<file path="config.mk">
export PLATFORM = ihp-sg13g2
export DESIGN_NAME = uart_rx
export DESIGN_NICKNAME = d
export VERILOG_FILES = /design/src/rtl/uart_pkg.sv /design/src/rtl/sync_2ff.sv /design/src/rtl/uart_rx.sv
export SDC_FILE = /design/constraint.sdc
export NUM_CORES = 1
export LEC_CHECK = 0
export BUFFER_PORTS_ARGS = -buffer_cell sg13g2_buf_4
export CORE_ASPECT_RATIO = 1.1
export CORE_UTILIZATION = 55
export CTS_CLUSTER_DIAMETER = 80
export DETAILED_ROUTE_END_ITERATION = 16
export GPL_TIMING_DRIVEN = 0
export PLACE_DENSITY = 0.83
export SKIP_LAST_GASP = 1
export SLEW_MARGIN = 20
export SYNTH_ARGS = -nofsm -noshare
export SYNTH_HDL_FRONTEND = slang
export SYNTH_SLANG_ARGS = --single-unit
</file>
<file path="constraint.sdc">
create_clock -name clk -period 1.55 [get_ports clk]
set_input_delay 0.31 -clock clk [delete_from_list [all_inputs] [get_ports clk]]
set_output_delay 0.31 -clock clk [all_outputs]
set_load 0.005 [all_outputs]
</file>
<file path="src/rtl/uart_pkg.sv">
// Shared types and constants for the UART receive path.
package uart_pkg;

    typedef enum logic [2:0] {
        IDLE,
        START,
        DATA,
        PARITY,
        STOP
    } state_t;

    localparam int DEFAULT_CLKS_PER_BIT = 87;  // 10 MHz / 115200 baud
    localparam int DATA_BITS            = 8;

endpackage

</file>
<file path="src/rtl/sync_2ff.sv">
// Two-flop synchroniser for a single asynchronous input, with a configurable
// reset value so idle-high lines come out of reset without a false edge.
module sync_2ff #(
    parameter logic RESET_VAL = 1'b1
) (
    input  logic clk,
    input  logic rst,
    input  logic d,
    output logic q
);

    logic meta;

    // NOTE: non-blocking assignments keep the two flops a true two-stage pipeline.
    always_ff @(posedge clk) begin
        if (rst) begin
            meta <= RESET_VAL;
            q    <= RESET_VAL;
        end else begin
            meta <= d;
            q    <= meta;
        end
    end

endmodule

</file>
<file path="src/rtl/uart_rx.sv">
// Oversampling UART receiver: 8N1 by default, 8E1 when UART_RX_PARITY_EN is
// defined (which also adds the Parity_Err_out port).
module uart_rx
    import uart_pkg::*;
#(
    parameter int CLKS_PER_BIT = DEFAULT_CLKS_PER_BIT
) (
    input  logic       clk,
    input  logic       RST,
    input  logic       Rx_Serial_in,
    output logic       Rx_DV_out,
    output logic [7:0] Rx_Byte_out,
    output logic       Frame_Err_out
`ifdef UART_RX_PARITY_EN
    ,
    output logic       Parity_Err_out
`endif
);

    localparam int                HALF     = CLKS_PER_BIT / 2;
    localparam int                CNT_W    = $clog2(CLKS_PER_BIT);
    localparam logic [CNT_W-1:0]  CNT_LAST = CNT_W'(CLKS_PER_BIT - 1);
    localparam logic [CNT_W-1:0]  CNT_HALF = CNT_W'(HALF - 1);
    localparam logic [2:0]        IDX_LAST = 3'(DATA_BITS - 1);

    logic                 line_s;
    state_t               state, state_nxt;
    logic [CNT_W-1:0]     cnt, cnt_nxt;
    logic [2:0]           idx, idx_nxt;
    logic [DATA_BITS-1:0] shreg, shreg_nxt;
    logic [7:0]           byte_nxt;
    logic                 dv_nxt, ferr_nxt, par_err;

    sync_2ff #(.RESET_VAL(1'b1)) u_sync (
        .clk (clk),
        .rst (RST),
        .d   (Rx_Serial_in),
        .q   (line_s)
    );

`ifdef UART_RX_PARITY_EN
    logic par_bit, par_bit_nxt, perr_nxt;
    // Even parity: data bits plus parity bit must XOR to zero.
    assign par_err = (^shreg) ^ par_bit;
`else
    assign par_err = 1'b0;
`endif

    // NOTE: every comb output gets a default first so no path infers a latch.
    always_comb begin
        state_nxt = state;
        cnt_nxt   = cnt + CNT_W'(1);
        idx_nxt   = idx;
        shreg_nxt = shreg;
        byte_nxt  = Rx_Byte_out;
        dv_nxt    = 1'b0;
        ferr_nxt  = 1'b0;
`ifdef UART_RX_PARITY_EN
        par_bit_nxt = par_bit;
        perr_nxt    = 1'b0;
`endif
        case (state)
            IDLE: begin
                cnt_nxt = '0;
                idx_nxt = '0;
                if (!line_s) state_nxt = START;
            end
            START: begin
                if (cnt == CNT_HALF) begin
                    cnt_nxt   = '0;
                    state_nxt = line_s ? IDLE : DATA;  // high at mid-bit: glitch, drop silently
                end
            end
            DATA: begin
                if (cnt == CNT_LAST) begin
                    cnt_nxt        = '0;
                    shreg_nxt[idx] = line_s;
                    if (idx == IDX_LAST) begin
`ifdef UART_RX_PARITY_EN
                        state_nxt = PARITY;
`else
                        state_nxt = STOP;
`endif
                    end else begin
                        idx_nxt = idx + 3'd1;
                    end
                end
            end
`ifdef UART_RX_PARITY_EN
            PARITY: begin
                if (cnt == CNT_LAST) begin
                    cnt_nxt     = '0;
                    par_bit_nxt = line_s;
                    state_nxt   = STOP;
                end
            end
`endif
            STOP: begin
                if (cnt == CNT_LAST) begin
                    cnt_nxt   = '0;
                    state_nxt = IDLE;
                    ferr_nxt  = !line_s;
`ifdef UART_RX_PARITY_EN
                    perr_nxt  = par_err;
`endif
                    if (line_s && !par_err) begin
                        byte_nxt = shreg;
                        dv_nxt   = 1'b1;
                    end
                end
            end
            default: begin
                cnt_nxt   = '0;
                state_nxt = IDLE;
            end
        endcase
    end

    always_ff @(posedge clk) begin
        if (RST) begin
            state         <= IDLE;
            cnt           <= '0;
            idx           <= '0;
            shreg         <= '0;
            Rx_Byte_out   <= 8'h00;
            Rx_DV_out     <= 1'b0;
            Frame_Err_out <= 1'b0;
`ifdef UART_RX_PARITY_EN
            par_bit        <= 1'b0;
            Parity_Err_out <= 1'b0;
`endif
        end else begin
            state         <= state_nxt;
            cnt           <= cnt_nxt;
            idx           <= idx_nxt;
            shreg         <= shreg_nxt;
            Rx_Byte_out   <= byte_nxt;
            Rx_DV_out     <= dv_nxt;
            Frame_Err_out <= ferr_nxt;
`ifdef UART_RX_PARITY_EN
            par_bit        <= par_bit_nxt;
            Parity_Err_out <= perr_nxt;
`endif
        end
    end

endmodule

</file>
==> qor.csv, run 1 <==
stage;metric;value;unit
yosys;synth_top_area_cell;dfrbpq_1;
global_routing;grt_pass1_vias;1262;
place;hpwl;3370;um
yosys;synth.distinct_cells;24;
die;die_y;111;um
yosys;synthesis.instances;170;
clocking;worstSkewPairLatency;0.22;ns
outcome;status;finished, final reports clean;
sta;timing.slew.headroom;85.7;%
drt;drc;0;
drt;drt-initial-drc-count;93;
drt;post_drt_wl_per_cell;18.8;um
drt;routed_wl;4410;um
power_and_ir_drop;power_leakage;106;nW
power_and_ir_drop;powerDensity;476;mW/mm2
clocking;clk_pin_slew;0.04;ns
power_and_ir_drop;switchingPower;0.265;mW
global_routing;antenna_found_initial;0;
sta;tns;0;ns
yosys;synth_xor_area_share;2.98;%
die;die-area;0.0116;mm2
hold_path;min_to;u_sync.meta$_SDFF_PP1_;
sta;worstMarginPinSlew;0.358;ns
flow_run;cap_violations;0;
clocking;root_buffer;buf_4;
drt;firstDrtPassIters;4;
worst_setup_path;critical_path_required;1.66;ns
worst_setup_path;cp-startpoint;cnt[2]$_SDFF_PP0_;
yosys;syn-cell-area;0.00292;mm2
sta;fin_crit;1.37;ns
finish;fillers;239;
drt;vias;1276;
yosys;synthMuxAreaShare;6.22;%
finish;finalNetCount;232;
finish;syn_to_final_growth;20.5;%
global_routing;grt_start_max_net_pins;9;
finish;finish.instance_area;0.00352;mm2
power_and_ir_drop;seqPwrFrac;69.4;%
sta;fmax;730;MHz
power_and_ir_drop;combinationalPowerShare;4.7;%
die;coreArea;0.00496;mm2
sta;setup_viol;0;
clocking;cts_tree;built;
drt;wl_metal3;1770;um
hold_path;worstHoldPathCells;2;
power_and_ir_drop;p_int;1.41;mW
worst_setup_path;critPathMaxFanout;7;
global_routing;grt_pass1_wl;7440;um
finish;final_cell_mix;33 x dfrbpq_1, 33 x tiehi, 25 x nand2_1;
clocking;clock_sinks;33;
sta;drv_fanout;0;
finish;final_layout_size_suffix_gt1_share;9.40;%
drt;routed-wl-metal4;121;um
power_and_ir_drop;clockPowerShare;25.9;%
sta;grt_setup_unrepaired;no;
power_and_ir_drop;peakVddDrop;3.72;mV
yosys;synth_area_leaders;dfrbpq_1 55%, mux2_1 6.2%, nand2_1 6.2%, nor3_1 5.0%, a21oi_1 4.0%;
place;gp_congestion;0.449;
drt;avgViaCountPerCell;5.45;
die;rows;19;
sta;drv_slew;0;
drt;ant_nets;0;
clocking;ctsResizeCount;0;
die;die_w;104;um
worst_setup_path;start_kind;flop;
hold_path;min-delay-start;Rx_Serial_in;
yosys;synth-seq-cells;33;
yosys;netlist.area_leader.share;55.4;%
yosys;avgSynthCellArea;17.2;um2
die;taps;0;
global_routing;grt_overflow;0;
clocking;clk_path_buf_depth;2;
worst_setup_path;arrival;1.48;ns
yosys;ys.flop_type;dfrbpq_1;
yosys;synth-compound-area-share;5.72;%
worst_setup_path;crit_type;flop to flop;
clocking;numCtsBuffers;9;
yosys;synth-simple-area-share;26.5;%
sta;hold_viol_final;0;
place;dpl_cell_area;0.00333;mm2
clocking;h-tree-depth;3;
finish;n_antenna_cell;0;
yosys;ys_seq_area_share;55.4;%
die;start_util;58.8;%
worst_setup_path;rr_worst_depth;7;
hold_path;holdCritPathClass;input port to flop;
sta;timing.final.crit_share;88.4;%
clocking;cts_hold_buf;0;
drt;metal2Wirelength;2490;um
worst_setup_path;rrSetupSlack;0.18;ns
worst_setup_path;end_kind;flop;
yosys;synth_comb_area_leader;simple AND/OR/NAND/NOR gates;
power_and_ir_drop;netSwitchingFraction;15.9;%
worst_setup_path;r2r_end;shreg[0]$_SDFFE_PP0P_;
yosys;yosysWarningCount;1;
place;placement.io_buffers;11;
global_routing;grt_usage;5.98;%
die;io_pins;13;
clocking;postCtsSetupBuffers;0;
worst_setup_path;rr_startpoint;cnt[2]$_SDFF_PP0_;
sta;fin_skew;0.00600;ns
kinds of logic after synthesis:
family / Yosys count
flip-flops: 33
AO/OA/AOI/OAI: 17
AND/OR/NAND/NOR: 89
other: 1
XOR/XNOR: 6
buffers and inverters: 14
multiplexers: 10
sequential cells by signal, indices dropped and copies added (netlist names):
register and cells:
cnt 7, u_sync.q 1, Rx_Byte_out 8, Frame_Err_out 1
shreg 8, state 3, idx 3, Rx_DV_out 1
u_sync.meta 1
layer usage:
| metal | track usage [%] | vias up | part of all wire, % |
|---|---|---|---|
| Metal2 | 16.6 | 556 | 56 |
| Metal5 | 0 | - | 0.77 |
| Metal1 | - | 690 | - |
| Metal4 | 0 | 5 | 2.7 |
| Metal3 | 8.38 | 25 | 40 |
stage by stage:
step	utilization, %	std cells	hold WS [ns]	power [mW]	worst slack [ns]
floorplan	-	202	0.266	1.23	0.353
CTS	70.5	232	0.259	1.68	0.137
global placement	66.7	213	0.275	1.25	0.192
finish	70.9	234	0.265	1.67	0.180
detailed placement	67.1	216	0.281	1.25	0.142
global route	70.9	234	0.245	1.74	0.0604
layout make-up:
class                      instances  area [um2]  share of cell area, %
buffer                             5        36.3                   1.03
clock buffer                       9         131                   3.71
inverter                           9        49.0                   1.39
multi-input combinational        122        1210                   34.4
tie                               33         240                   6.81
timing repair buffer              16         198                   5.62
clock inverter                     7        38.1                   1.08
sequential                        33        1620                   46.0
cells in the mapped netlist (2+ instances only):
| cell type | instances |
|---|---|
| buf_1 | 5 |
| xor2_1 | 2 |
| nor3_1 | 16 |
| a221oi_1 | 2 |
| dfrbpq_1 | 33 |
| nand3_1 | 4 |
| nand2b_1 | 4 |
| xnor2_1 | 4 |
| and2_1 | 4 |
| nor2b_1 | 12 |
| a21oi_1 | 13 |
| mux2_1 | 10 |
| inv_1 | 9 |
| or2_1 | 2 |
| nor2_1 | 12 |
| nand2_1 | 25 |
| nand4_1 | 6 |
power groups by stage:
stage          logic (mW)  registers, mW  clock network, mW
2_1_floorplan      0.0602           1.17                  0
3_3_place_gp       0.0715           1.17                  0
3_5_place_dp       0.0746           1.17                  0
4_1_cts            0.0754           1.16              0.444
5_1_grt            0.0875           1.16              0.489
6_report           0.0780           1.16              0.434
critical path, cell delays in order, from the launching register on:
cell	delay, ns
dfrbpq_1	0.24
nand2_1	0.09
nor4_2	0.34
nand4_1	0.15
buf_2	0.13
buf_1	0.07
nor2b_1	0.07
mux2_1	0.16
how the worst max path moves through the flow:
stage	to	slack [ns]	cells past startpoint
floorplan	shreg[2]$_SDFFE_PP0P_	0.35	5
global placement	shreg[4]$_SDFFE_PP0P_	0.19	5
detailed placement	shreg[6]$_SDFFE_PP0P_	0.14	5
CTS	shreg[6]$_SDFFE_PP0P_	0.14	5
global route	shreg[6]$_SDFFE_PP0P_	0.06	6
finish	shreg[0]$_SDFFE_PP0P_	0.18	7
(Power assumes the default switching activity.)
==> run 2, diff against run 1 <==
--- a/config.mk
+++ b/config.mk
@@ -6,7 +6,6 @@
 export NUM_CORES = 1
 export LEC_CHECK = 0
 export BUFFER_PORTS_ARGS = -buffer_cell sg13g2_buf_4
-export CORE_ASPECT_RATIO = 1.1
 export CORE_UTILIZATION = 55
 export CTS_CLUSTER_DIAMETER = 80
 export DETAILED_ROUTE_END_ITERATION = 16
@@ -17,3 +16,4 @@
 export SYNTH_ARGS = -nofsm -noshare
 export SYNTH_HDL_FRONTEND = slang
 export SYNTH_SLANG_ARGS = --single-unit
+export TNS_END_PERCENT = 100
==> qor.csv, run 2 (synthesized netlist as in run 1, its figures left out) <==
stage;metric;value;unit;change
outcome;status;finished, final reports clean;;
finish;finish.instance_area;0.00351;mm2;-0.21%
drt;ant_nets;0;;unchanged
sta;fmax;715;MHz;-2.1%
clocking;worstSkewPairLatency;0.21;ns;about the same
finish;final_cell_mix;33 x dfrbpq_1, 33 x tiehi, 25 x nand2_1;;
global_routing;grt_pass1_wl;7510;um;+0.87%
die;io_pins;13;;unchanged
clocking;root_buffer;buf_4;;
drt;drc;0;;unchanged
drt;avgViaCountPerCell;5.64;;+3.4%
global_routing;grt_usage;5.94;%;-0.039 points
drt;post_drt_wl_per_cell;19.4;um;+2.8%
sta;grt_setup_unrepaired;no;;
finish;final_core_util;71.2;%;+0.32 points
place;placement.io_buffers;11;;unchanged
drt;drt-initial-drc-count;86;;-7.5%
finish;n_antenna_cell;0;;unchanged
die;die-area;0.0116;mm2;about the same
sta;drv_slew;0;;unchanged
sta;fin_ws;0.151;ns;-0.0293 ns
worst_setup_path;end_kind;flop;;
place;hpwl;3420;um;+1.6%
worst_setup_path;critPathMaxFanout;7;;unchanged
sta;fin_skew;0.00555;ns;-0.000456 ns
finish;final_layout_size_suffix_gt1_share;9.44;%;+0.040 points
drt;firstDrtPassIters;6;;+2
global_routing;grt_pass1_vias;1289;;+2.1%
drt;routed_wl;4510;um;+2.4%
clocking;cts_tree;built;;
clocking;numCtsBuffers;9;;unchanged
die;die_y;108;um;-3.2%
finish;syn_to_final_growth;20.3;%;
die;die_w;108;um;+3.2%
sta;timing.final.crit_share;90.3;%;+1.9 points
die;start_util;59.2;%;+0.39 points
sta;drv_fanout;0;;unchanged
power_and_ir_drop;power_leakage;105;nW;-1.2%
worst_setup_path;start_kind;flop;;
clocking;ctsResizeCount;0;;unchanged
finish;top_regs;Rx_Byte_out x8, shreg x8, cnt x7;;
clocking;clk_path_buf_depth;2;;unchanged
clocking;clock_sinks;33;;unchanged
worst_setup_path;crit_type;flop to flop;;
drt;vias;1314;;+3.0%
sta;hold_viol_final;0;;unchanged
die;taps;0;;unchanged
power_and_ir_drop;power.total;1.68;mW;+0.20%
sta;tns;0;ns;unchanged
clocking;clk_pin_slew;0.04;ns;about the same
clocking;h-tree-depth;3;;unchanged
sta;timing.slew.headroom;86.5;%;+0.78 points
sta;worstMarginPinSlew;0.339;ns;-0.0195 ns
global_routing;grt_overflow;0;;unchanged
place;dpl_cell_area;0.00333;mm2;unchanged
finish;finalNetCount;231;;-0.43%
worst_setup_path;arrival;1.50;ns;+0.02 ns
global_routing;antenna_found_initial;0;;unchanged
global_routing;grt_start_max_net_pins;9;;unchanged
hold_path;holdCritPathClass;input port to flop;;
sta;setup_viol;0;;unchanged
place;dp_slack;0.140;ns;-0.00126 ns
power_and_ir_drop;powerDensity;478;mW/mm2;+0.41%
die;rows;18;;-1
worst_setup_path;critical_path_required;1.65;ns;about the same
die;coreArea;0.00493;mm2;-0.66%
place;gp_congestion;0.454;;+1.1%
sta;fin_crit;1.40;ns;+0.0293 ns
flow_run;cap_violations;0;;unchanged
power_and_ir_drop;peakVddDrop;3.24;mV;-13%
run 2: cell types whose count changed in the layout (fill, tap and decap cells not counted), sizes merged:
cell	before	now
buf	30	29
run 2: worst paths after layout:
kind | from | to | slack (ns) | cells after the start
max reg2reg | cnt[2]$_SDFF_PP0_ | shreg[4]$_SDFFE_PP0P_ | 0.15 | 6
min | Rx_Serial_in | u_sync.meta$_SDFF_PP1_ | 0.27 | 2
min reg2reg | u_sync.meta$_SDFF_PP1_ | u_sync.q$_SDFF_PP1_ | 0.29 | 1
max | cnt[2]$_SDFF_PP0_ | shreg[4]$_SDFFE_PP0P_ | 0.15 | 6
run 2: critical path, stage by stage (launching register included):
cell,delay (ns)
dfrbpq_1,0.25
nand2_1,0.10
nor4_2,0.32
nand4_1,0.17
buf_2,0.13
nor3_1,0.11
mux2_1,0.19
run 2: final cells by class:
cell class | count | area [um2]
fill | 230 | 1420
sequential | 33 | 1620
clock buffer | 9 | 131
inverter | 9 | 49.0
buffer | 5 | 36.3
multi-input combinational | 122 | 1210
clock inverter | 7 | 38.1
timing repair buffer | 15 | 191
tie | 33 | 240
run 2: stage by stage:
stage / instances / hold WS, ns
4_1_cts: 232 / 0.263
5_1_grt: 233 / 0.254
6_report: 233 / 0.274
2_1_floorplan: 202 / 0.266
3_5_place_dp: 216 / 0.278
3_3_place_gp: 213 / 0.271
run 2: report_power, final:
part           total, mW  internal, mW  switching [mW]
Clock              0.434         0.226           0.208
Combinational     0.0811        0.0253          0.0557
Sequential          1.16          1.16         0.00470
run 2: timing repair:
action	4_1_cts	5_1_grt
endpoints found under the setup margin	0	1
hold buffers	0	0
setup buffers	0	1
run 2: per-layer routing:
metal / global-route usage (%) / wire length [um] / vias up
Metal3: 8.98 / 1860 / 55
Metal1: - / - / 691
Metal5: 0 / 2 / -
Metal4: 0.0847 / 299 / 2
Metal2: 15.5 / 2350 / 566
==> run 3, diff against run 2 <==
--- a/config.mk
+++ b/config.mk
@@ -10,10 +10,11 @@
 export CTS_CLUSTER_DIAMETER = 80
 export DETAILED_ROUTE_END_ITERATION = 16
 export GPL_TIMING_DRIVEN = 0
-export PLACE_DENSITY = 0.83
+export PLACE_DENSITY = 0.86
 export SKIP_LAST_GASP = 1
 export SLEW_MARGIN = 20
 export SYNTH_ARGS = -nofsm -noshare
 export SYNTH_HDL_FRONTEND = slang
+export SYNTH_HIERARCHICAL = 1
 export SYNTH_SLANG_ARGS = --single-unit
 export TNS_END_PERCENT = 100
==> qor.csv, run 3 <==
stage;metric;value;unit;change
outcome;status;finished, final reports clean;;
power_and_ir_drop;powerDensity;475;mW/mm2;-0.58%
finish;fin_cells;226;;-3.0%
finish;finish.instance_area;0.00351;mm2;about the same
global_routing;grt_overflow;0;;unchanged
finish;syn_to_final_growth;20.8;%;
finish;top_regs;Rx_Byte_out x8, shreg x8, cnt x7;;
global_routing;grt_util_metal4;0;%;-0.085 points
worst_setup_path;crit_type;flop to flop;;
drt;firstDrtPassIters;4;;-2
global_routing;grt_pass1_wl;7290;um;-2.9%
power_and_ir_drop;power_leakage;103;nW;-1.8%
drt;avgViaCountPerCell;5.54;;-1.7%
sta;drv_slew;0;;unchanged
yosys;synth_xor_area_share;4.00;%;+1.0 points
sta;fmax;736;MHz;+3.1%
sta;timing.final.crit_share;87.6;%;-2.7 points
worst_setup_path;worstPathCellList;nor2b_2 > nand4_1 > a22oi_1 > nand3_1 > mux2_1;;
die;io_pins;13;;unchanged
yosys;synth.distinct_cells;28;;+17%
power_and_ir_drop;power.total;1.67;mW;-0.63%
clocking;clk_path_buf_depth;2;;unchanged
place;dp_cells;209;;-3.2%
worst_setup_path;start_kind;flop;;
sta;timing.slew.headroom;87.3;%;+0.79 points
yosys;synth-compound-area-share;6.37;%;+0.65 points
yosys;synthesis.instances;162;;-4.7%
finish;fillers;234;;+1.7%
worst_setup_path;arrival;1.46;ns;-0.04 ns
flow_run;cap_violations;0;;unchanged
sta;grt_setup_unrepaired;no;;
yosys;synth_area_leaders;dfrbpq_1 56%, a21oi_1 5.0%, mux2_1 4.4%, nand2b_1 3.7%, nand2_1 3.5%;;
sta;hold_viol_final;0;;unchanged
clocking;numCtsBuffers;9;;unchanged
yosys;synth_comb_area_leader;simple AND/OR/NAND/NOR gates;;
sta;setup_viol;0;;unchanged
drt;drt-initial-drc-count;52;;-40%
yosys;ys_seq_area_share;55.7;%;+0.28 points
die;die_w;108;um;-0.17%
sta;worstMarginPinSlew;0.319;ns;-0.0199 ns
clocking;root_buffer;buf_4;;
die;die-area;0.0116;mm2;-0.33%
worst_setup_path;critical_path_required;1.65;ns;about the same
place;hpwl;3360;um;-1.8%
place;placement.io_buffers;12;;+1
yosys;ys_top_cells_by_count;33 x dfrbpq_1, 16 x a21oi_1, 14 x nand2_1, 12 x nand2b_1;;
power_and_ir_drop;peakVddDrop;4.13;mV;+28%
yosys;synthMuxAreaShare;4.37;%;-1.8 points
clocking;h-tree-depth;3;;unchanged
drt;vias;1253;;-4.6%
finish;final_cell_mix;33 x dfrbpq_1, 33 x tiehi, 22 x buf_4;;
global_routing;grtUsagemetal3;8.47;%;-0.52 points
sta;tns;0;ns;unchanged
finish;finalNetCount;224;;-3.0%
global_routing;antenna_found_initial;0;;unchanged
finish;n_antenna_cell;0;;unchanged
drt;routed_wl;4480;um;-0.75%
clocking;clk_pin_slew;0.04;ns;about the same
yosys;ys.flop_type;dfrbpq_1;;
drt;ant_nets;0;;unchanged
clocking;worstSkewPairLatency;0.21;ns;about the same
place;dpl_cell_area;0.00333;mm2;unchanged
global_routing;grt.metal2_usage;16.1;%;+0.55 points
die;coreArea;0.00490;mm2;-0.66%
global_routing;grt_start_max_net_pins;9;;unchanged
global_routing;grt_usage;5.90;%;-0.046 points
sta;fin_crit;1.36;ns;-0.0414 ns
drt;post_drt_wl_per_cell;19.8;um;+2.3%
clocking;cts_tree;built;;
yosys;syn-cell-area;0.00290;mm2;-0.50%
die;rows;18;;unchanged
yosys;synth-simple-area-share;26.5;%;-0.054 points
sta;drv_fanout;0;;unchanged
yosys;yosysWarningCount;4;;+3
worst_setup_path;critPathMaxFanout;5;;-2
sta;fin_skew;0.00438;ns;-0.00116 ns
yosys;synth-seq-cells;33;;unchanged
clocking;clock_sinks;33;;unchanged
yosys;avgSynthCellArea;17.9;um2;+4.4%
die;taps;0;;unchanged
place;gp_congestion;0.455;;+0.20%
worst_setup_path;critical-path-slowest-cell;a22oi_1;;
yosys;synth_top_area_cell;dfrbpq_1;;
hold_path;holdCritPathClass;input port to flop;;
worst_setup_path;slowest_delay;0.27;ns;-0.05 ns
worst_setup_path;end_kind;flop;;
global_routing;busiest_layer;Metal2;;
yosys;netlist.area_leader.share;55.7;%;+0.28 points
die;start_util;59.3;%;+0.098 points
sta;whs;0.283;ns;+0.00891 ns
drt;drc;0;;unchanged
yosys;yosysMostFrequentCell;dfrbpq_1;;
global_routing;grt_pass1_vias;1238;;-4.0%
finish;final_layout_size_suffix_gt1_share;11.9;%;+2.5 points
die;die_y;108;um;-0.17%
-- run 3: cells by family (layout without fill, tap and decap cells) --
kind of cell | count (synthesis) | after routing
buffers and inverters | 8 | 41
AOI/OAI and AO/OA | 20 | 20
muxes | 7 | 7
and+or+nand+nor | 84 | 84
DFF | 33 | 33
other | 2 | 33
xor gates and xnor gates | 8 | 8
-- run 3: worst max-delay path, delay by kind of cell, from the launching register on --
family / cells / cell delay, ns
muxes: 1 / 0.17
DFF: 1 / 0.24
AOI/OAI and AO/OA: 1 / 0.27
and+or+nand+nor: 3 / 0.57
-- run 3: power by group --
part / internal (mW) / total (mW) / switching [mW]
combinational: 0.0259 / 0.0766 / 0.0507
sequential: 1.16 / 1.16 / 0.00613
clock: 0.226 / 0.427 / 0.201
-- run 3: per-layer routing --
| metal | part of all wire (%) | routed length (um) |
|---|---|---|
| Metal5 | 0 | 0 |
| Metal4 | 2.3 | 102 |
| Metal2 | 56 | 2520 |
| Metal3 | 42 | 1860 |
-- run 3: metrics by stage --
stage / utilization [%] / worst slack [ns]
4_1_cts: 71.5 / 0.0651
3_3_place_gp: 67.4 / 0.272
6_report: 71.6 / 0.192
3_5_place_dp: 68.0 / 0.0785
5_1_grt: 71.6 / 0.0930
2_1_floorplan: - / 0.414
-- run 3: repair_timing --
action | in CTS | in global routing
setup buffers | 0 | 1
resized for setup | 0 | 0
hold buffers | 0 | 0
endpoints found under the setup margin | 0 | 7
-- run 3: cell type report --
class                           instances  area (um2)  share of cell area [%]
Sequential cell                        33        1620                    46.1
Multi-Input combinational cell        119        1200                    34.1
Tie cell                               33         240                    6.83
Timing Repair Buffer                   17         210                    6.00
Clock buffer                            9         131                    3.72
Buffer                                  4        52.6                    1.50
Clock inverter                          7        38.1                    1.09
Inverter                                4        23.6                   0.672
-- run 3: final timing paths --
check | start | to | slack [ns] | cells after the start
worst max-delay path | cnt[1]$_SDFF_PP0_ | shreg[7]$_SDFFE_PP0P_ | 0.19 | 5
worst min-delay path | Rx_Serial_in | u_sync/meta$_SDFF_PP1_ | 0.28 | 2
worst max register to register | cnt[1]$_SDFF_PP0_ | shreg[7]$_SDFFE_PP0P_ | 0.19 | 5
worst min register to register | u_sync/meta$_SDFF_PP1_ | u_sync/q$_SDFF_PP1_ | 0.30 | 1
